The PDK used here is IHP SG13G2 with a modified .lib file: the timing, capacitance and power values were changed, while the .lef, .gds and wire RC files are unchanged. All results below are for the modified .lib, and differ from what the original PDK gives.

File: src/rtl/exc_ctrl_pkg.sv
// Shared types and constants for the exception/interrupt entry and ERET sequencer.
package exc_ctrl_pkg;

  localparam int unsigned XLEN   = 32;
  localparam int unsigned CODE_W = 5;

  typedef enum logic [2:0] {
    ST_IDLE,
    ST_WAIT,
    ST_TAKE,
    ST_VECTOR,
    ST_RET
  } state_e;

  // Winning source after priority and readiness are applied
  typedef enum logic [2:0] {
    SRC_NONE,
    SRC_INT,
    SRC_EXC,
    SRC_WAIT,
    SRC_ERET
  } src_e;

  localparam logic [CODE_W-1:0] EXC_INT  = 5'd0;
  localparam logic [CODE_W-1:0] EXC_ADEL = 5'd4;
  localparam logic [CODE_W-1:0] EXC_ADES = 5'd5;
  localparam logic [CODE_W-1:0] EXC_RI   = 5'd10;
  localparam logic [CODE_W-1:0] EXC_OV   = 5'd12;

  localparam logic [XLEN-1:0] DEFAULT_HANDLER_ADDR = 32'h0000_4180;

  // Captured payload: code/bd for CAUSE, addr is the EPC value or the ERET target
  typedef struct packed {
    logic [CODE_W-1:0] code;
    logic              bd;
    logic [XLEN-1:0]   addr;
  } exc_info_t;

endpackage

File: src/rtl/exc_prio.sv
// Combinational arbitration of interrupt / exception / ERET and EPC selection.
module exc_prio
  import exc_ctrl_pkg::*;
#(
  parameter logic [CODE_W-1:0] INT_CODE = EXC_INT
) (
  input  logic              intreq,
  input  logic              pipe_valid_m,
  input  logic [XLEN-1:0]   pc_m,
  input  logic              bd_m,
  input  logic              exc_valid_m,
  input  logic [CODE_W-1:0] exc_code_m,
  input  logic              eret_m,
  input  logic              mem_busy,
  input  logic [XLEN-1:0]   epc_in,
  output src_e              src,
  output exc_info_t         info
);

  logic            ready;
  logic [XLEN-1:0] epc_sel;

  assign ready = pipe_valid_m & ~mem_busy;
  // Delay-slot instructions restart at the branch; wraps modulo 2^32
  assign epc_sel = bd_m ? (pc_m - XLEN'(4)) : pc_m;

  always_comb begin
    src  = SRC_NONE;
    info = '{code: '0, bd: 1'b0, addr: '0};
    if (intreq) begin
      if (ready) begin
        src  = SRC_INT;
        info = '{code: INT_CODE, bd: bd_m, addr: epc_sel};
      end else begin
        src = SRC_WAIT;
      end
    end else if (exc_valid_m && ready) begin
      src  = SRC_EXC;
      info = '{code: exc_code_m, bd: bd_m, addr: epc_sel};
    end else if (exc_valid_m && mem_busy) begin
      src = SRC_WAIT;
    end else if (eret_m && !mem_busy) begin
      src  = SRC_ERET;
      info = '{code: '0, bd: 1'b0, addr: epc_in};
    end
  end

endmodule

File: src/rtl/exc_ctrl.sv
// Exception/interrupt entry and ERET return sequencer; all outputs are registered.
module exc_ctrl
  import exc_ctrl_pkg::*;
#(
  parameter logic [XLEN-1:0]   HANDLER_ADDR = DEFAULT_HANDLER_ADDR,
  parameter logic [CODE_W-1:0] INT_CODE     = EXC_INT
) (
  input  logic              clk,
  input  logic              reset,
  input  logic              intreq,
  input  logic              pipe_valid_m,
  input  logic [XLEN-1:0]   pc_m,
  input  logic              bd_m,
  input  logic              exc_valid_m,
  input  logic [CODE_W-1:0] exc_code_m,
  input  logic              eret_m,
  input  logic              mem_busy,
  input  logic [XLEN-1:0]   epc_in,
  output logic              exl_set,
  output logic              exl_clr,
  output logic              cause_we,
  output logic [CODE_W-1:0] exc_code,
  output logic              bd_out,
  output logic [XLEN-1:0]   epc_out,
  output logic              flush,
  output logic              stall,
  output logic              pc_redirect,
  output logic [XLEN-1:0]   redirect_pc
);

  state_e    state_q, state_d;
  exc_info_t cap_q, cap_d;
  src_e      src;
  exc_info_t info;

  logic              exl_set_d, exl_clr_d, cause_we_d, bd_out_d;
  logic              flush_d, stall_d, pc_redirect_d;
  logic [CODE_W-1:0] exc_code_d;
  logic [XLEN-1:0]   epc_out_d, redirect_pc_d;

  exc_prio #(.INT_CODE(INT_CODE)) u_prio (
    .intreq       (intreq),
    .pipe_valid_m (pipe_valid_m),
    .pc_m         (pc_m),
    .bd_m         (bd_m),
    .exc_valid_m  (exc_valid_m),
    .exc_code_m   (exc_code_m),
    .eret_m       (eret_m),
    .mem_busy     (mem_busy),
    .epc_in       (epc_in),
    .src          (src),
    .info         (info)
  );

  // Next state / capture, then outputs decoded from the next state so they register with it
  always_comb begin
    state_d       = state_q;
    cap_d         = cap_q;
    exl_set_d     = 1'b0;
    exl_clr_d     = 1'b0;
    cause_we_d    = 1'b0;
    exc_code_d    = '0;
    bd_out_d      = 1'b0;
    epc_out_d     = '0;
    flush_d       = 1'b0;
    stall_d       = 1'b0;
    pc_redirect_d = 1'b0;
    redirect_pc_d = '0;

    unique case (state_q)
      ST_IDLE: begin
        unique case (src)
          SRC_INT, SRC_EXC: begin state_d = ST_TAKE; cap_d = info; end
          SRC_WAIT:         state_d = ST_WAIT;
          SRC_ERET:         begin state_d = ST_RET; cap_d = info; end
          default:          state_d = ST_IDLE;
        endcase
      end
      ST_WAIT: begin
        // An ERET arriving here is deferred: fall back to IDLE and re-evaluate
        unique case (src)
          SRC_INT, SRC_EXC: begin state_d = ST_TAKE; cap_d = info; end
          SRC_WAIT:         state_d = ST_WAIT;
          default:          state_d = ST_IDLE;
        endcase
      end
      ST_TAKE:   state_d = ST_VECTOR;
      ST_VECTOR: state_d = ST_IDLE;
      ST_RET:    state_d = ST_IDLE;
      default:   state_d = ST_IDLE;
    endcase

    unique case (state_d)
      ST_WAIT: stall_d = 1'b1;
      ST_TAKE: begin
        exl_set_d  = 1'b1;
        cause_we_d = 1'b1;
        flush_d    = 1'b1;
        stall_d    = 1'b1;
        exc_code_d = cap_d.code;
        bd_out_d   = cap_d.bd;
        epc_out_d  = cap_d.addr;
      end
      ST_VECTOR: begin
        pc_redirect_d = 1'b1;
        redirect_pc_d = HANDLER_ADDR;
      end
      ST_RET: begin
        exl_clr_d     = 1'b1;
        flush_d       = 1'b1;
        pc_redirect_d = 1'b1;
        redirect_pc_d = cap_d.addr;
      end
      default: ;
    endcase
  end

  always_ff @(posedge clk or posedge reset) begin
    if (reset) begin
      state_q     <= ST_IDLE;
      cap_q       <= '{code: '0, bd: 1'b0, addr: '0};
      exl_set     <= 1'b0;
      exl_clr     <= 1'b0;
      cause_we    <= 1'b0;
      exc_code    <= '0;
      bd_out      <= 1'b0;
      epc_out     <= '0;
      flush       <= 1'b0;
      stall       <= 1'b0;
      pc_redirect <= 1'b0;
      redirect_pc <= '0;
    end else begin
      state_q     <= state_d;
      cap_q       <= cap_d;
      exl_set     <= exl_set_d;
      exl_clr     <= exl_clr_d;
      cause_we    <= cause_we_d;
      exc_code    <= exc_code_d;
      bd_out      <= bd_out_d;
      epc_out     <= epc_out_d;
      flush       <= flush_d;
      stall       <= stall_d;
      pc_redirect <= pc_redirect_d;
      redirect_pc <= redirect_pc_d;
    end
  end

endmodule

File: config.mk
export PLATFORM = ihp-sg13g2
export DESIGN_NAME = exc_ctrl
export DESIGN_NICKNAME = d
export VERILOG_FILES = /design/src/rtl/exc_ctrl_pkg.sv /design/src/rtl/exc_prio.sv /design/src/rtl/exc_ctrl.sv
export SDC_FILE = /design/constraint.sdc
export NUM_CORES = 1
export LEC_CHECK = 0
export BUFFER_PORTS_ARGS = -buffer_cell sg13g2_buf_2
export CORE_MARGIN = 17
export CORE_UTILIZATION = 50
export CTS_CLUSTER_SIZE = 5
export DETAILED_ROUTE_END_ITERATION = 10
export LIB_FILES = /design/modified/sg13g2_stdcell_typ_1p20V_25C.lib
export MAX_ROUTING_LAYER = Metal4
export PLACE_DENSITY = 0.84
export SETUP_SLACK_MARGIN = 0.1
export SLEW_MARGIN = 20
export SYNTH_ARGS = -nofsm -noshare
export SYNTH_HDL_FRONTEND = slang
export SYNTH_SLANG_ARGS = --single-unit
File: constraint.sdc
create_clock -name clk -period 5 [get_ports clk]
set_clock_uncertainty 0.2 [all_clocks]
set_input_delay 1 -clock clk [delete_from_list [all_inputs] [get_ports clk]]
set_output_delay 1 -clock clk [all_outputs]
set_load 0.02 [all_outputs]
File: ihp-sg13g2_excerpts/config.mk
# From ihp-sg13g2/config.mk (excerpt)
# A value set with ?= is a default, which the design's own settings replace.
export DONT_USE_CELLS += \
sg13g2_lgcp_1 \
sg13g2_sighold \
sg13g2_slgcp_1 \
sg13g2_dfrbp_2
export CORE_MARGIN ?= 17.5
export PLACE_DENSITY ?= 0.65
export MIN_ROUTING_LAYER    ?= Metal2
export MAX_ROUTING_LAYER    ?= Metal5
File: ihp-sg13g2_excerpts/tech.lef
# From ihp-sg13g2/lef/sg13g2_tech.lef (excerpt)
LAYER Metal1
  TYPE ROUTING ;
  DIRECTION HORIZONTAL ;
  PITCH 0.42 ;
  WIDTH 0.16 ;
END Metal1
LAYER Metal2
  TYPE ROUTING ;
  DIRECTION VERTICAL ;
  PITCH 0.48 ;
  WIDTH 0.20 ;
END Metal2
LAYER Metal3
  TYPE ROUTING ;
  DIRECTION HORIZONTAL ;
  PITCH 0.42 ;
  WIDTH 0.20 ;
END Metal3
LAYER Metal4
  TYPE ROUTING ;
  DIRECTION VERTICAL ;
  PITCH 0.48 ;
  WIDTH 0.20 ;
END Metal4
LAYER Metal5
  TYPE ROUTING ;
  DIRECTION HORIZONTAL ;
  PITCH 0.42 ;
  WIDTH 0.20 ;
END Metal5
# From ihp-sg13g2/lef/sg13g2_stdcell.lef (excerpt)
SITE CoreSite
  CLASS CORE ;
  SIZE 0.48 BY 3.78 ;
END CoreSite
File: ihp-sg13g2_excerpts/setRC.tcl
# From ihp-sg13g2/setRC.tcl (excerpt)
# kohm/um and pF/um, for estimates until the routed wires are extracted.
set_layer_rc -layer Metal2 -resistance 2.53519E-03 -capacitance 1.69121E-04
set_layer_rc -layer Metal3 -resistance 1.54329E-03 -capacitance 1.82832E-04
set_layer_rc -layer Metal4 -resistance 6.31424E-04 -capacitance 1.66454E-04
set_layer_rc -layer Metal5 -resistance 6.84051E-04 -capacitance 8.57431E-05
set_wire_rc -signal -resistance 2.07259E-03 -capacitance 1.73072E-04
set_wire_rc -clock -resistance 2.48603E-03 -capacitance 1.44812E-04
File: ihp-sg13g2_excerpts/modified/cells.lib
/* modified .lib: these are not the original PDK's values */
/* An excerpt, not the whole library; the values are the modified ones that the flow read. Cells:
   for some kinds of gate, the type with the most total area after synthesis of the first run. It
   also covers part of the worst setup path after layout of the first run. Some of that path's arcs
   have their delay table, with only the index points near the path's slews and loads. Of an arc's
   conditions, only those that set its delay on the path are kept. Further tables are examples, with
   their first few index points only. Everything else is left out. */
/* /design/modified/sg13g2_stdcell_typ_1p20V_25C.lib (modified) */
library (sg13g2_stdcell_typ_1p20V_25C) {
  delay_model : table_lookup;
  capacitive_load_unit (1,pf);
  leakage_power_unit : "1pW";
  time_unit : "1ns";
  voltage_unit : "1V";
  input_threshold_pct_fall : 50;
  input_threshold_pct_rise : 50;
  nom_voltage : 1.2;
  output_threshold_pct_fall : 50;
  output_threshold_pct_rise : 50;
  slew_lower_threshold_pct_fall : 20;
  slew_lower_threshold_pct_rise : 20;
  slew_upper_threshold_pct_fall : 80;
  slew_upper_threshold_pct_rise : 80;
  power_lut_template (POWER_7x7ds1) {
    variable_1 : input_transition_time;
    variable_2 : total_output_net_capacitance;
  }
  lu_table_template (TIMING_DELAY_7x7ds1) {
    variable_1 : input_net_transition;
    variable_2 : total_output_net_capacitance;
  }
  power_lut_template (passive_POWER_7x1ds1) {
    variable_1 : input_transition_time;
  }
  cell (sg13g2_a21oi_1) {
    area : 9.072;
    cell_leakage_power : 130.504;
    pin (Y) {
      direction : "output";
      function : "!((A1*A2)+B1)";
      timing () {
        related_pin : "A1";
        timing_sense : negative_unate;
        timing_type : combinational;
        cell_rise (TIMING_DELAY_7x7ds1) {
          index_1 ("0.0186, 0.0966, 0.174");
          index_2 ("0.001, 0.0234");
          values ( \
            "0.0708344, 0.269842", \
            "0.109698, 0.318855", \
            "0.130972, 0.360063" \
          );
        }
      }
    }
    pin (A1) {
      direction : "input";
      capacitance : 0.00313448;
    }
    pin (A2) {
      direction : "input";
      capacitance : 0.00317147;
    }
    pin (B1) {
      direction : "input";
      capacitance : 0.00299342;
    }
  }
  cell (sg13g2_and2_1) {
    area : 9.072;
    cell_leakage_power : 112.84;
    pin (X) {
      direction : "output";
      function : "(A*B)";
      timing () {
        related_pin : "A";
        timing_sense : positive_unate;
        timing_type : combinational;
        cell_rise (TIMING_DELAY_7x7ds1) {
          index_1 ("0.0186, 0.0966, 0.174");
          index_2 ("0.001, 0.0234");
          values ( \
            "0.0649715, 0.13238", \
            "0.0965175, 0.16488", \
            "0.117219, 0.186391" \
          );
        }
      }
      internal_power () {
        related_pin : "B";
        rise_power (POWER_7x7ds1) {
          index_1 ("0.0186, 0.0966");
          index_2 ("0.001, 0.0234, 0.039");
          values ( \
            "0.00516508, 0.00543111, 0.00543266", \
            "0.00500213, 0.00524027, 0.00530394" \
          );
        }
      }
    }
    pin (A) {
      direction : "input";
      capacitance : 0.00183064;
    }
    pin (B) {
      direction : "input";
      capacitance : 0.00182601;
    }
  }
  cell (sg13g2_buf_1) {
    area : 7.2576;
    cell_leakage_power : 132.38;
    pin (X) {
      direction : "output";
      function : "A";
    }
    pin (A) {
      direction : "input";
      capacitance : 0.00169754;
    }
  }
  cell (sg13g2_buf_2) {
    area : 9.072;
    pin (X) {
      direction : "output";
      function : "A";
      timing () {
        related_pin : "A";
        timing_sense : positive_unate;
        timing_type : combinational;
        cell_rise (TIMING_DELAY_7x7ds1) {
          index_1 ("0.0186, 0.0966, 0.174");
          index_2 ("0.001, 0.0468");
          values ( \
            "0.0841024, 0.189303", \
            "0.140263, 0.247085", \
            "0.1766, 0.285643" \
          );
        }
      }
    }
    pin (A) {
      direction : "input";
      capacitance : 0.00196444;
    }
  }
  cell (sg13g2_dfrbpq_1) {
    area : 48.9888;
    cell_leakage_power : 418.623;
    pin (Q) {
      direction : "output";
      function : "IQ";
      timing () {
        related_pin : "CLK";
        timing_sense : non_unate;
        timing_type : rising_edge;
        cell_rise (TIMING_DELAY_7x7ds1) {
          index_1 ("0.0186, 0.0966");
          index_2 ("0.001, 0.0234");
          values ( \
            "0.228216, 0.323472", \
            "0.283069, 0.379165" \
          );
        }
      }
    }
    pin (CLK) {
      direction : "input";
      capacitance : 0.00202187;
      internal_power () {
        rise_power (passive_POWER_7x1ds1) {
          index_1 ("0.0186, 0.0966, 0.174");
          values ( \
            "0.0125934, 0.012153, 0.0121831" \
          );
        }
      }
    }
    pin (D) {
      direction : "input";
      capacitance : 0.00103632;
    }
    pin (RESET_B) {
      direction : "input";
      capacitance : 0.00371326;
    }
    ff (IQ,IQN) {
      clear : "RESET_B'";
      clocked_on : "CLK";
      next_state : "D";
    }
  }
  cell (sg13g2_inv_1) {
    area : 5.4432;
    cell_leakage_power : 64.8933;
    pin (Y) {
      direction : "output";
      function : "!(A)";
      timing () {
        related_pin : "A";
        timing_sense : negative_unate;
        timing_type : combinational;
        cell_rise (TIMING_DELAY_7x7ds1) {
          index_1 ("0.0186, 0.0966, 0.174");
          index_2 ("0.001, 0.0234, 0.039");
          values ( \
            "0.0283793, 0.117158, 0.176829", \
            "0.0549701, 0.175783, 0.237832", \
            "0.0682538, 0.222221, 0.291507" \
          );
        }
      }
    }
    pin (A) {
      direction : "input";
      capacitance : 0.00229396;
    }
  }
  cell (sg13g2_mux2_1) {
    area : 18.144;
    cell_leakage_power : 224.168;
    pin (X) {
      direction : "output";
      function : "(!S*A0)+(S*A1)";
      timing () {
        related_pin : "S";
        timing_sense : negative_unate;
        timing_type : combinational;
        when : "(A0 * !A1)";
        cell_fall (TIMING_DELAY_7x7ds1) {
          index_1 ("0.0966, 0.174, 0.3294");
          index_2 ("0.001, 0.0234, 0.039");
          values ( \
            "0.170272, 0.235617, 0.271504", \
            "0.191333, 0.256561, 0.292595", \
            "0.221544, 0.286865, 0.3228" \
          );
        }
      }
    }
    pin (A0) {
      direction : "input";
      capacitance : 0.00278055;
    }
    pin (A1) {
      direction : "input";
      capacitance : 0.00288461;
    }
    pin (S) {
      direction : "input";
      capacitance : 0.00505031;
    }
  }
  cell (sg13g2_nand2_1) {
    area : 7.2576;
    cell_leakage_power : 69.0588;
    pin (Y) {
      direction : "output";
      function : "!(A*B)";
    }
    pin (A) {
      direction : "input";
      capacitance : 0.00225103;
    }
    pin (B) {
      direction : "input";
      capacitance : 0.00232293;
    }
  }
  cell (sg13g2_nand4_1) {
    area : 10.8864;
    pin (Y) {
      direction : "output";
      function : "!(A*B*C*D)";
      timing () {
        related_pin : "B";
        timing_sense : negative_unate;
        timing_type : combinational;
        cell_fall (TIMING_DELAY_7x7ds1) {
          index_1 ("0.0966, 0.174, 0.3294");
          index_2 ("0.001, 0.0234");
          values ( \
            "0.141773, 0.410588", \
            "0.168683, 0.454929", \
            "0.207565, 0.535569" \
          );
        }
      }
    }
    pin (A) {
      direction : "input";
      capacitance : 0.0022394;
    }
    pin (B) {
      direction : "input";
      capacitance : 0.00234807;
    }
    pin (C) {
      direction : "input";
      capacitance : 0.00236267;
    }
    pin (D) {
      direction : "input";
      capacitance : 0.00233949;
    }
  }
  cell (sg13g2_nor2_1) {
    area : 7.2576;
    cell_leakage_power : 98.679;
    pin (Y) {
      direction : "output";
      function : "!(A+B)";
    }
    pin (A) {
      direction : "input";
      capacitance : 0.00240214;
    }
    pin (B) {
      direction : "input";
      capacitance : 0.00230606;
    }
  }
  cell (sg13g2_nor4_1) {
    area : 10.8864;
    pin (Y) {
      direction : "output";
      function : "!(A+B+C+D)";
      timing () {
        related_pin : "D";
        timing_sense : negative_unate;
        timing_type : combinational;
        cell_rise (TIMING_DELAY_7x7ds1) {
          index_1 ("0.0966, 0.174");
          index_2 ("0.001, 0.0234");
          values ( \
            "0.131164, 0.501639", \
            "0.15719, 0.538769" \
          );
        }
      }
    }
    pin (A) {
      direction : "input";
      capacitance : 0.00235953;
    }
    pin (B) {
      direction : "input";
      capacitance : 0.00237237;
    }
    pin (C) {
      direction : "input";
      capacitance : 0.00234814;
    }
    pin (D) {
      direction : "input";
      capacitance : 0.00223775;
    }
  }
  cell (sg13g2_o21ai_1) {
    area : 9.072;
    cell_leakage_power : 132.972;
    pin (Y) {
      direction : "output";
      function : "!((A1+A2)*B1)";
      timing () {
        related_pin : "A1";
        timing_sense : negative_unate;
        timing_type : combinational;
        cell_rise (TIMING_DELAY_7x7ds1) {
          index_1 ("0.0186, 0.0966");
          index_2 ("0.001, 0.0234, 0.039");
          values ( \
            "0.100931, 0.337677, 0.499786", \
            "0.143976, 0.386608, 0.549145" \
          );
        }
      }
    }
    pin (A1) {
      direction : "input";
      capacitance : 0.00289953;
    }
    pin (A2) {
      direction : "input";
      capacitance : 0.00287292;
    }
    pin (B1) {
      direction : "input";
      capacitance : 0.00276028;
    }
  }
  cell (sg13g2_or2_1) {
    area : 9.072;
    cell_leakage_power : 105.703;
    pin (X) {
      direction : "output";
      function : "(A+B)";
    }
    pin (A) {
      direction : "input";
      capacitance : 0.0025675;
    }
    pin (B) {
      direction : "input";
      capacitance : 0.002389;
    }
  }
  cell (sg13g2_or3_1) {
    area : 12.7008;
    pin (X) {
      direction : "output";
      function : "(A+B+C)";
      timing () {
        related_pin : "C";
        timing_sense : positive_unate;
        timing_type : combinational;
        cell_fall (TIMING_DELAY_7x7ds1) {
          index_1 ("0.0966, 0.174");
          index_2 ("0.001, 0.0234, 0.039");
          values ( \
            "0.161088, 0.247011, 0.29045", \
            "0.187376, 0.274789, 0.318767" \
          );
        }
      }
    }
    pin (A) {
      direction : "input";
      capacitance : 0.002698;
    }
    pin (B) {
      direction : "input";
      capacitance : 0.00262874;
    }
    pin (C) {
      direction : "input";
      capacitance : 0.0024992;
    }
  }
  cell (sg13g2_xnor2_1) {
    area : 14.5152;
    cell_leakage_power : 274.621;
    pin (Y) {
      direction : "output";
      function : "!(A^B)";
      timing () {
        related_pin : "A";
        timing_sense : non_unate;
        timing_type : combinational;
        cell_rise (TIMING_DELAY_7x7ds1) {
          index_1 ("0.0186, 0.0966, 0.174");
          index_2 ("0.001, 0.0234");
          values ( \
            "0.0527642, 0.180823", \
            "0.0794797, 0.212026", \
            "0.0960758, 0.238976" \
          );
        }
      }
      internal_power () {
        related_pin : "B";
        rise_power (POWER_7x7ds1) {
          index_1 ("0.0186, 0.0966");
          index_2 ("0.001, 0.0234");
          values ( \
            "0.00875013, 0.00871376", \
            "0.00837922, 0.00855263" \
          );
        }
      }
    }
    pin (A) {
      direction : "input";
      capacitance : 0.0047223;
    }
    pin (B) {
      direction : "input";
      capacitance : 0.00427418;
    }
  }
}
Results with the modified .lib:
== Word-level counts from Yosys, hierarchy flattened ==
Index checks and enable logic that the tools add are counted.

* Div/mod/pow operators: 0
* Multiply operators: 0
* Shift operators: 0
* Order comparisons: 0
* Eq/ne operators: 10
* Muxes and demuxes: 26
* Add/subtract/negate cells: 1
* Reduce and logical (&&, ||, !) cells: 10
* Bitwise gates (word level): 2

{| class="wikitable"
|+ Operators with widths
! kind !! count
|-
| two-way mux 38 bit || 5
|-
| two-way mux 32 bit || 3
|-
| case mux 38 bit (2 select lines) || 1
|-
| case mux 32 bit (2 select lines) || 1
|-
| two-way mux 33 bit || 1
|-
| subtractor 32 x 3 -> 32 bit (second input constant) || 1
|-
| case mux 3 bit (3 select lines) || 2
|-
| == test 3 x 2 -> 1 bit (second input constant) || 5
|-
| two-way mux 3 bit || 4
|-
| == test 3 x 1 -> 1 bit (second input constant) || 3
|-
| OR reduction 2 bit || 4
|-
| == test 3 bit (second input constant) || 2
|-
| two-way mux 1 bit || 6
|-
| two-way mux 5 bit || 1
|-
| case mux 2 bit (2 select lines) || 1
|-
| logical AND 1 bit || 3
|-
| logical NOT 3 bit || 1
|-
| OR reduction 3 bit || 1
|-
| two-way mux 2 bit || 1
|-
| bitwise AND 1 bit || 1
|-
| logical NOT 1 bit || 1
|-
| inverter 1 bit || 1
|}

* Input bits: 77
* ROM bits: 0
* Latch bits: 0
* Logic and storage cells: 62
* Memory bits (writable): 0
* Memories kept: 0
* Output and inout bits: 76
* Register bits: 116

== Depth between registers and ports, before layout ==
Gate-level depths: netlist of the first run.

* Depth after elaboration: 13
* Mapped depth: 7
* Mapped depth without buffers: 6

== Modules after synthesis ==
A second synthesis of the first run with hierarchy kept.

* Cell total of the unflattened synthesis: 360
* Area, all modules: 6591.6 sq um

{| class="wikitable"
|+ Modules (own cells, without submodules)
! module !! sequential area each (sq um) !! instances !! cells each !! area each (sq um)
|-
| exc_ctrl || 3772.1 || 1 || 176 || 4744.7
|-
| exc_prio || 0.0 || 1 || 184 || 1847.0
|}

== Worst setup path after synthesis of the first run ==
No wires, ideal clock.

* Path type: input-to-reg
* Start: input port pc_m[11]
* End: register epc_out[27]
* Setup time: 203 ps
* Setup slack: 2517 ps
* Buffers on the path: 1
* Data arrival time: 2081 ps
* Stages on the path: 6
* Required time: 4597 ps
* Cell sequence: nor4_2 > nand4_1 > buf_4 > nor4_1 > xnor2_1 > a21oi_1

* Word-level cells in the longest chain between the ends: 7
* Elaborated cells on any way between the ends: 9
* Those cells by class: 1 x add/sub; 8 x mux

{| class="wikitable"
|+ RTL lines
! what !! RTL line !! text
|-
| from (decl) || exc_ctrl.sv:12 || <nowiki>input logic [XLEN-1:0] pc_m,</nowiki>
|-
| subtractor 32 x 3 -> 32 bit (*) || exc_prio.sv:25 || <nowiki>assign epc_sel = bd_m ? (pc_m - XLEN'(4)) : pc_m;</nowiki>
|-
| two-way mux 32 bit (*) || exc_prio.sv:25 ||
|-
| two-way mux 38 bit or two-way mux 33 bit (tied branches) || exc_prio.sv:37, exc_prio.sv:31 ||
|-
| two-way mux 38 bit (*) || exc_prio.sv:30 || <nowiki>if (intreq) begin</nowiki>
|-
| two-way mux 38 bit, on equally long branches || exc_ctrl.sv:81, exc_ctrl.sv:72 ||
|-
| case mux 38 bit (2 select lines) (*) || exc_ctrl.sv:70 || <nowiki>unique case (state_q)</nowiki>
|-
| two-way mux 32 bit (*) || exc_ctrl.sv:93 || <nowiki>unique case (state_d)</nowiki>
|-
| net epc_out_d[27] || exc_ctrl.sv:39 || <nowiki>logic [XLEN-1:0] epc_out_d, redirect_pc_d;</nowiki>
|-
| to (signal assigned) || exc_ctrl.sv:140 || <nowiki>epc_out <= epc_out_d;</nowiki>
|-
| to (decl) || exc_ctrl.sv:24 || <nowiki>output logic [XLEN-1:0] epc_out,</nowiki>
|}

Mark *: on every way through the listed nets, which the timed path passes. The rest lies on a longest branch.

== Worst setup path in the final report of the first run ==
* Start: input port bd_m
* End: register epc_out[31]

* Word-level cells in the longest chain between the ends: 6
* Elaborated cells on any way between the ends: 8
* Those cells by class: 8 x mux

{| class="wikitable"
|+ RTL lines
! what !! RTL line !! text
|-
| from (decl) || exc_ctrl.sv:13 || <nowiki>input logic bd_m,</nowiki>
|-
| two-way mux 32 bit (*) || exc_prio.sv:25 ||
|-
| two-way mux 38 bit or two-way mux 33 bit (tied branches) || exc_prio.sv:37, exc_prio.sv:31 ||
|-
| two-way mux 38 bit (*) || exc_prio.sv:30 ||
|-
| two-way mux 38 bit, on equally long branches || exc_ctrl.sv:81, exc_ctrl.sv:72 ||
|-
| case mux 38 bit (2 select lines) (*) || exc_ctrl.sv:70 ||
|-
| two-way mux 32 bit (*) || exc_ctrl.sv:93 ||
|-
| net epc_out_d[31] || exc_ctrl.sv:39 ||
|}

Marks and branches as above.

== Cells and area after synthesis of the first run, for the excerpt's cell types ==
{| class="wikitable"
|+ Instances and area
! cell !! count !! total area (sq um)
|-
| dfrbpq_1 || 77 || 3772.1
|-
| xnor2_1 || 20 || 290.3
|-
| and2_1 || 30 || 272.2
|-
| nor2_1 || 31 || 225.0
|-
| a21oi_1 || 20 || 181.4
|-
| nand2_1 || 22 || 159.7
|-
| o21ai_1 || 16 || 145.2
|-
| nor4_1 || 13 || 141.5
|-
| buf_1 || 13 || 94.3
|-
| or2_1 || 9 || 81.6
|-
| or3_1 || 4 || 50.8
|-
| inv_1 || 9 || 49.0
|-
| nand4_1 || 2 || 21.8
|-
| mux2_1 || 1 || 18.1
|-
| types not in the excerpt (16) || 34 || 386.4
|-
| total || 301 || 5889.4
|}

== Worst setup path after layout of the first run, arc by arc ==
Loads are pin plus wire capacitance. Wire resistance can move a delay away from a plain table lookup.

* Path type: input-to-reg
* Input arrival: 1.0000 ns

{| class="wikitable"
|+ Arcs
! cell !! pins !! transitions !! wire delay to the input (ns) !! slew at the input (ns) !! load (pF) !! arc delay (ns) !! output arrival (ns)
|-
| buf_2 || A -> X || rise -> rise || 0.0000 || 0.0001 || 0.0199 || 0.1139 || 1.1139
|-
| nor2b_2 || B_N -> Y || rise -> rise || 0.0001 || 0.0745 || 0.0225 || 0.2318 || 1.3458
|-
| nand4_1 || B -> Y || rise -> fall || 0.0003 || 0.1512 || 0.0220 || 0.4243 || 1.7704
|-
| buf_1 || A -> X || fall -> fall || 0.0005 || 0.4102 || 0.0330 || 0.3403 || 2.1112
|-
| or3_1 || C -> X || fall -> fall || 0.0008 || 0.1670 || 0.0210 || 0.2627 || 2.3746
|-
| nor4_1 || D -> Y || fall -> rise || 0.0002 || 0.1073 || 0.0058 || 0.2153 || 2.5901
|-
| mux2_1 || S -> X || rise -> fall || 0.0000 || 0.2375 || 0.0034 || 0.2106 || 2.8008
|}

* Data arrival time: 2.8008 ns
* Required time: 5.1049 ns
* Setup slack: 2.3040 ns

Results with the modified .lib:
==> flow_summary.toml, run 1 <==
[cells_and_area]
num_antenna_cells = 0
final_area_um2 = 7750
layout-drive-gt1-share = 0.360
layout.nets = 560
area_growth_pct = 31.6

[clock_network]
cts_buffers = 17
clk_pin_slew_worst_paths_ns = 0.05
clk_latency_ns = 0.47
cts_resized = 0
tritoncts = "built"
h-tree-depth = 4
clockBufferDepth = 2
cts_root_buf = "buf_4"
cts_hold_buffers = 0
clock_sinks = 77
cts_setup_buffers = 0

[synth]
ys_warn_count = 1
synth_common_cells = "dfrbpq_1 (77), nor2_1 (31), and2_1 (30), nand2_1 (22)"
synth_top_flop_cell = "dfrbpq_1"
ys_top_cells_by_area = "dfrbpq_1 (64%), xnor2_1 (4.9%), and2_1 (4.6%)"
synth_area_um2 = 5890
ys_seq_area_frac = 0.640
synth_most_common_cell = "dfrbpq_1"
synth_fp_nets = 378
yosysUniqueCellTypes = 30
ys_ff_latch = 77
yosys.area.top_type = "dfrbpq_1"
synth_top_area_frac = 0.640
synth_cells = 301
avgSynthCellArea_um2 = 19.6

[sta]
worst_pin_slew_ns = 0.410
fanout_violations = 1
final.min_clock_period_ns = 2.70
fmax_ghz = 0.371
grt_setup_unrepaired = "false"
slew_viol_final = 0
finalHoldViolCount = 0
tns_ns = 0
slew_headroom = 0.836
fin_crit_sh = 0.539
finalSetupViolCount = 0

[global_routing]
antenna_found_initial = 0
grtUsageTotal = 0.122
grt-ovfl-total = 0
grt_pass1_wl_um = 19400
grt_max_degree = 17
grt_pass1_vias = 2827

[run]
cap_violations = 0

[detailed_routing]
first_pass_iters = 4
drc = 0
via_per_inst = 5.49
drtIter0Drc = 222
vias = 2659
wl_per_cell_um = 27.0
postRouteAntennaNets = 0
postRouteWirelength_um = 13100
metal3_length_um = 5830
wl_metal4_um = 412
metal2Wirelength_um = 6830

[floorplan]
dieArea_um2 = 20300
start_util = 0.515
taps = 0
die_height_um = 143
core_area_um2 = 11400
die_x_um = 143
ios = 153
num_rows = 28

[power_and_ir_drop]
p_leak_nw = 272
vdd_ir_drop_max_mv = 1.45
pwr_density_cell_nw_per_um2 = 182

[placed_design]
gp_congestion = 0.673
dpl_cell_area_um2 = 7340
hpwlAfterDp_um = 11000
port_buffers = 152

[worst_setup_path]
crit_path_end_kind = "flop"
crit_required_ns = 5.10
startpoint_type = "primary input"
criticalPathCategory = "primary input to flop"
cp_max_fo = 8
cp_data_arrival_time_ns = 2.80

[worst_hold_path]
hp-class = "flop to flop"

[status]
status = "complete, but fails checks"
violations = "max-fanout violations"
final timing paths:
kind,slack (ns),startpoint,to,depth (start not counted)
worst max-delay path,2.30,bd_m,epc_out[31],7
worst min-delay path,0.35,state_q[1],stall,2
worst max register to register,3.20,exl_clr,epc_out[27],5
worst min register to register,0.35,state_q[1],stall,2
max in group asynchronous,2.82,reset,redirect_pc[11],5
min in group asynchronous,0.73,reset,redirect_pc[15],2
flip-flops by register name, indices dropped and copies added, names as in the netlist:
| register | flops |
|---|---|
| epc_out | 32 |
| redirect_pc | 32 |
| exc_code | 5 |
| state_q | 2 |
| bd_out | 1 |
| cause_we | 1 |
| exl_clr | 1 |
| flush | 1 |
| pc_redirect | 1 |
| stall | 1 |
critical path, cell delays in order:
cell     delay (ns)
buf_2          0.11
nor2b_2        0.23
nand4_1        0.42
buf_1          0.34
or3_1          0.26
nor4_1         0.22
mux2_1         0.21
through the flow:
stage | setup slack (ns) | instances | total power, W | hold WS, ns | util
global placement | 2.03 | 464 | 0.00112 | 0.300 | 0.642
global route | 2.21 | 484 | 0.00146 | 0.386 | 0.678
detailed placement | 1.87 | 464 | 0.00112 | 0.320 | 0.642
CTS | 2.37 | 484 | 0.00142 | 0.358 | 0.678
floorplan | 2.03 | 301 | 0.00107 | 0.253 | -
finish | 2.30 | 484 | 0.00141 | 0.346 | 0.678
placed cells by master, fill, tap and decap left out:
cell        n
nor2_2      1
a221oi_1    1
nand2b_1    3
xnor2_1    20
buf_2     152
nor2b_1     3
nor3_1      7
and2_1     30
inv_1      12
buf_8      16
xor2_1      2
nor2_1     31
nor2b_2     1
and4_1      1
o21ai_1    16
and3_1      1
dfrbpq_1   77
nand2_1    22
a21oi_1    20
nor4_2      1
buf_1      25
nand3b_1    3
nand4_1     2
or2_1       9
nand3_1     4
or3_1       4
mux2_1      1
nor4_1     13
buf_4       1
nand2b_2    1
nor3_2      1
a22oi_1     3
power by group:
part | switching, W | total [W] | internal [W]
clock network | 0.000120 | 0.000304 | 0.000184
logic | 0.0000679 | 0.000108 | 0.0000396
registers | 0.00000509 | 0.00100 | 0.000997
total | 0.000193 | 0.00141 | 0.00122
metal layers:
metal   global-route usage  vias up  share of wire
Metal4                   0        0          0.032
Metal5                   -        -              0
Metal1                   -     1429              -
Metal2               0.223     1167           0.52
Metal3               0.139       63           0.45
final cells by class:
class | instances | area, µm²
Sequential cell | 77 | 3770
Fill cell | 580 | 3680
Inverter | 9 | 49.0
Timing Repair Buffer | 177 | 1560
Multi-Input combinational cell | 201 | 1960
Clock buffer | 17 | 392
Clock inverter | 3 | 16.3
cell families (layout without fill, tap and decap cells):
logic type,after synthesis,in the layout,share of synthesized area
DFF,77,77,0.640
muxes,1,1,0.00308
buffers and inverters,23,206,0.0268
AOI/OAI and AO/OA,40,40,0.0634
and+or+nand+nor,138,138,0.212
xor gates and xnor gates,22,22,0.0542
Power figures use the tool's default switching activity.
==> run 2, diff against run 1 <==
Settings changed: CORE_UTILIZATION 50 to 42, PLACE_DENSITY 0.84 to 0.75.
Clock period 5 ns to 2.25 ns, I/O delays scaled along.
Results with the modified .lib:
==> flow_summary.toml, run 2 (synthesis results as in run 1) <==
[sta]
slew_viol_final = 0
fin_crit_sh = 0.867
fanout_violations = 1
finalSetupViolCount = 0
final.min_clock_period_ns = 1.95
grt_setup_unrepaired = "false"
whs_ns = 0.0279
worst_pin_slew_ns = 0.357
finalHoldViolCount = 0
fmax_ghz = 0.513
slew_headroom = 0.858

[floorplan]
core_area_um2 = 13400
start_util = 0.440
dieArea_um2 = 23200
num_rows = 30
die_height_um = 152
taps = 0
ios = 153
die_x_um = 152

[worst_setup_path]
criticalPathCategory = "primary input to flop"
cp_max_fo = 7
crit_path_end_kind = "flop"
cp_data_arrival_time_ns = 2.00
crit_required_ns = 2.30
startpoint_type = "primary input"

[placed_design]
dpl_cell_area_um2 = 7440
port_buffers = 152
hpwlAfterDp_um = 11400
dp_cells = 476
gp_congestion = 0.711

[power_and_ir_drop]
power_w = 0.00318
vdd_ir_drop_max_mv = 5.92
pwr_density_cell_nw_per_um2 = 387
p_leak_nw = 378

[cells_and_area]
final_cell_mix = "buf_2 (156), dfrbpq_1 (77), buf_1 (33)"
fill_cells = 682
layout.nets = 594
finalNonFillerCells = 518
final_common_cell = "buf_2"
num_antenna_cells = 0
layout-drive-gt1-share = 0.346
final_area_um2 = 8200
reg.largest.list = "epc_out x32, redirect_pc x32, exc_code x5"
area_growth_pct = 39.3

[detailed_routing]
postRouteAntennaNets = 0
drtIter0Drc = 196
first_pass_iters = 5
postRouteWirelength_um = 14400
wl_per_cell_um = 27.9
vias = 2865
drc = 0
via_per_inst = 5.53

[global_routing]
antenna_found_initial = 0
grt_pass1_vias = 2963
grt_max_degree = 17
grtUsageTotal = 0.118
grt_pass1_wl_um = 21600
grt-ovfl-total = 0

[status]
status = "complete, but fails checks"
violations = "max-fanout violations"

[clock_network]
cts_resized = 0
cts_hold_buffers = 20
clk_latency_ns = 0.47
clockBufferDepth = 2
cts_setup_buffers = 0
cts_buffers = 17
h-tree-depth = 4
tritoncts = "built"
clk_pin_slew_worst_paths_ns = 0.05
cts_root_buf = "buf_4"
clock_sinks = 77

[run]
cap_violations = 0

[worst_hold_path]
hp-class = "primary input to flop"
run 2: cell count changes in the layout (fill, tap and decap cells not counted), sizes merged:
cell	previous run	this run
dlygate4sd3	0	22
buf	194	206
run 2: per-stage QoR:
stage | setup TNS [ns] | utilization | setup slack (ns)
after global placement | 0 | 0.555 | 0.0214
final | 0 | 0.613 | 0.299
after detailed placement | -0.192 | 0.555 | -0.126
after global routing | 0 | 0.613 | 0.251
after CTS | 0 | 0.610 | 0.367
after floorplan | 0 | - | 0.317
run 2: where the power goes:
group	switching, W	internal [W]	total [W]
combinational	0.000157	0.000105	0.000262
sequential	0.0000128	0.00222	0.00223
clock	0.000277	0.000409	0.000687
total	0.000447	0.00273	0.00318
run 2: path summary, 6_finish.rpt:
path	from	endpoint	slack, ns	cells past startpoint
max	pc_m[9]	epc_out[30]	0.30	8
min	epc_in[10]	redirect_pc[10]	0.03	3
max reg2reg	exl_clr	epc_out[22]	0.61	5
min reg2reg	state_q[1]	stall	0.34	2
max in group asynchronous	reset	epc_out[6]	0.97	4
min in group asynchronous	reset	redirect_pc[15]	0.14	2
run 2: layout make-up:
cell class | instances | area, µm² | area share
multi-input combinational | 201 | 1960 | 0.239
inverter | 9 | 50.8 | 0.00619
sequential | 77 | 3770 | 0.460
clock buffer | 17 | 392 | 0.0478
timing repair buffer | 211 | 2010 | 0.245
clock inverter | 3 | 16.3 | 0.00199
run 2: routing by layer:
layer,track usage,vias up,routed length [µm]
Metal1,-,1499,-
Metal2,0.222,1314,7940
Metal3,0.128,52,6200
Metal4,0,0,297
Metal5,-,-,0
run 2: worst max-delay path, stage by stage:
cell,delay [ns]
buf_2,0.12
nor4_2,0.22
nand4_1,0.21
buf_2,0.23
buf_2,0.18
nor3_2,0.20
a221oi_1,0.19
nor3_1,0.19
==> run 3, diff against run 2 <==
Settings changed: ABC_AREA set to 1.
Results with the modified .lib:
==> flow_summary.toml, run 3 <==
[cells_and_area]
final_common_cell = "buf_2"
layout-drive-gt1-share = 0.339
final_cell_mix = "buf_2 (162), nor2_1 (78), dfrbpq_1 (77)"
area_growth_pct = 36.3
final_area_um2 = 8310
layout.nets = 643
reg.largest.list = "epc_out x32, redirect_pc x32, exc_code x5"
fill_cells = 770
num_antenna_cells = 0
multi_input_area_um2 = 2090
regArea_um2 = 3770
finalNonFillerCells = 567

[sta]
setup_ws_ns = 0.233
worst_pin_slew_ns = 0.403
fin_crit_sh = 0.897
finalHoldViolCount = 0
tns_ns = 0
final.min_clock_period_ns = 2.02
fanout_violations = 1
finalSetupViolCount = 0
fmax_ghz = 0.496
grt_setup_unrepaired = "false"
slew_viol_final = 0
slew_headroom = 0.839

[synth]
ys_ff_latch = 77
synth_fp_nets = 420
ys_seq_area_frac = 0.618
ys_warn_count = 1
synth_top_area_frac = 0.618
synth_most_common_cell = "nor2_1"
avgSynthCellArea_um2 = 17.8
yosys.area.top_type = "dfrbpq_1"
ys_top_cells_by_area = "dfrbpq_1 (62%), nor2_1 (9.4%), nand2_1 (4.2%)"
synth_common_cells = "nor2_1 (79), dfrbpq_1 (77), nand2_1 (35), nor2b_1 (25), a22oi_1 (23)"
synth_cells = 343
yosysUniqueCellTypes = 27
synth_top_flop_cell = "dfrbpq_1"
synth_area_um2 = 6100

[worst_setup_path]
cp_data_arrival_time_ns = 2.11
startpoint = "pc_m[3]"
crit_path_end_kind = "flop"
startpoint_type = "primary input"
crit_required_ns = 2.35
rr_startpoint = "exl_clr"
criticalPathCategory = "primary input to flop"
r2r_cells = 7
cp_max_fo = 5

[power_and_ir_drop]
p_leak_nw = 403
vdd_ir_drop_max_mv = 4.58
comb_power_share = 0.090
p_int_w = 0.00274
pwr_density_cell_nw_per_um2 = 388
p_sw_frac = 0.152
power.share.sequential = 0.692
power_w = 0.00323
p_switching_w = 0.000490
clockPowerShare = 0.218

[detailed_routing]
first_pass_iters = 4
via_per_inst = 5.47
postRouteWirelength_um = 15300
wl_per_cell_um = 27.0
postRouteAntennaNets = 0
vias = 3104
drc = 0
drtIter0Drc = 174
metal2Wirelength_um = 8270
wl_metal4_um = 543
metal3_length_um = 6520

[worst_hold_path]
min_from = "intreq"
hp-class = "primary input to flop"
worstHoldPathCells = 3

[placed_design]
hpwlAfterDp_um = 12200
dpl_cell_area_um2 = 7820
dp_slack_ns = -0.194
port_buffers = 152
dp_cells = 542
gp_congestion = 0.699

[global_routing]
grt-ovfl-total = 0
antenna_found_initial = 0
grt_pass1_wl_um = 22800
grt_max_degree = 17
grt_pass1_vias = 3207
grtUsageTotal = 0.122

[status]
violations = "max-fanout violations"
status = "complete, but fails checks"

[floorplan]
num_rows = 31
die_height_um = 155
ios = 153
die_x_um = 155
start_util = 0.434
core_area_um2 = 14100
dieArea_um2 = 23900
taps = 0

[clock_network]
cts_buffers = 17
tritoncts = "built"
clk_latency_ns = 0.47
clockBufferDepth = 2
h-tree-depth = 4
clock_sinks = 77
cts_root_buf = "buf_4"
clk_pin_slew_worst_paths_ns = 0.05

[run]
cap_violations = 0
-- run 3: cell types whose count changed in the layout (fill, tap and decap cells not counted), moves of 9 or more --
cell,change
nor2b_1,+22
dlygate4sd3_1,-17
or2_1,-9
nor2_1,+47
nand2_1,+13
o21ai_1,-9
nor4_1,-10
buf_1,+19
a22oi_1,+20
a21oi_1,-15
and2_1,-28
-- run 3: worst max-delay path: stages --
cell     delay [ns]
buf_2          0.09
nor2_1         0.14
nand2_2        0.13
nor2_2         0.13
nand3_1        0.31
nor4_1         0.31
nor2b_1        0.13
nor2b_1        0.12
nor2b_1        0.08
nor2b_1        0.14
nor2b_1        0.09
-- run 3: worst paths after layout --
check,to,slack (ns)
max in group asynchronous,redirect_pc[18],0.98
min in group asynchronous,state_q[1],0.42
worst min-delay path,exc_code[4],0.08
worst max-delay path,redirect_pc[20],0.23
worst min register to register,exc_code[4],0.29
worst max register to register,redirect_pc[12],0.45
-- run 3: area by class of cell --
class | count | area share
clock buffers | 17 | 0.0472
clock inverters | 3 | 0.00196
inverters | 18 | 0.0131
multi-input cells | 233 | 0.252
flip-flops and latches | 77 | 0.454
repair buffers | 219 | 0.232
-- run 3: power groups by stage --
stage	registers [W]	logic [W]	clock network (W)
floorplan	0.00231	0.000106	0
global placement	0.00227	0.000278	0
detailed placement	0.00227	0.000284	0
CTS	0.00223	0.000289	0.000728
global route	0.00224	0.000323	0.000779
finish	0.00223	0.000290	0.000704
-- run 3: per-layer routing --
| metal | track usage | part of all wire |
|---|---|---|
| Metal5 | - | 0 |
| Metal2 | 0.226 | 0.54 |
| Metal3 | 0.134 | 0.42 |
| Metal4 | 0.000956 | 0.035 |
-- run 3: kinds of logic (layout without fill, tap and decap cells) --
group,count (synthesis),after routing,synth area share
AOI/OAI and AO/OA,35,35,0.0588
xor gates and xnor gates,17,17,0.0405
buffers and inverters,33,257,0.0390
DFF,77,77,0.618
and+or+nand+nor,181,181,0.243
-- run 3: repair_timing --
| item | CTS | global route |
|---|---|---|
| hold endpoints to repair | 5 | 0 |
| resized for setup | 0 | 2 |
| hold buffers | 5 | 0 |
| endpoints found under the setup margin | 0 | 6 |
| setup buffers | 0 | 0 |
-- run 3: through the flow --
step	utilization	hold slack (ns)
2_1_floorplan	-	0.184
3_3_place_gp	0.556	0.275
3_5_place_dp	0.556	0.271
4_1_cts	0.591	0.0449
5_1_grt	0.591	0.0473
6_report	0.591	0.0783
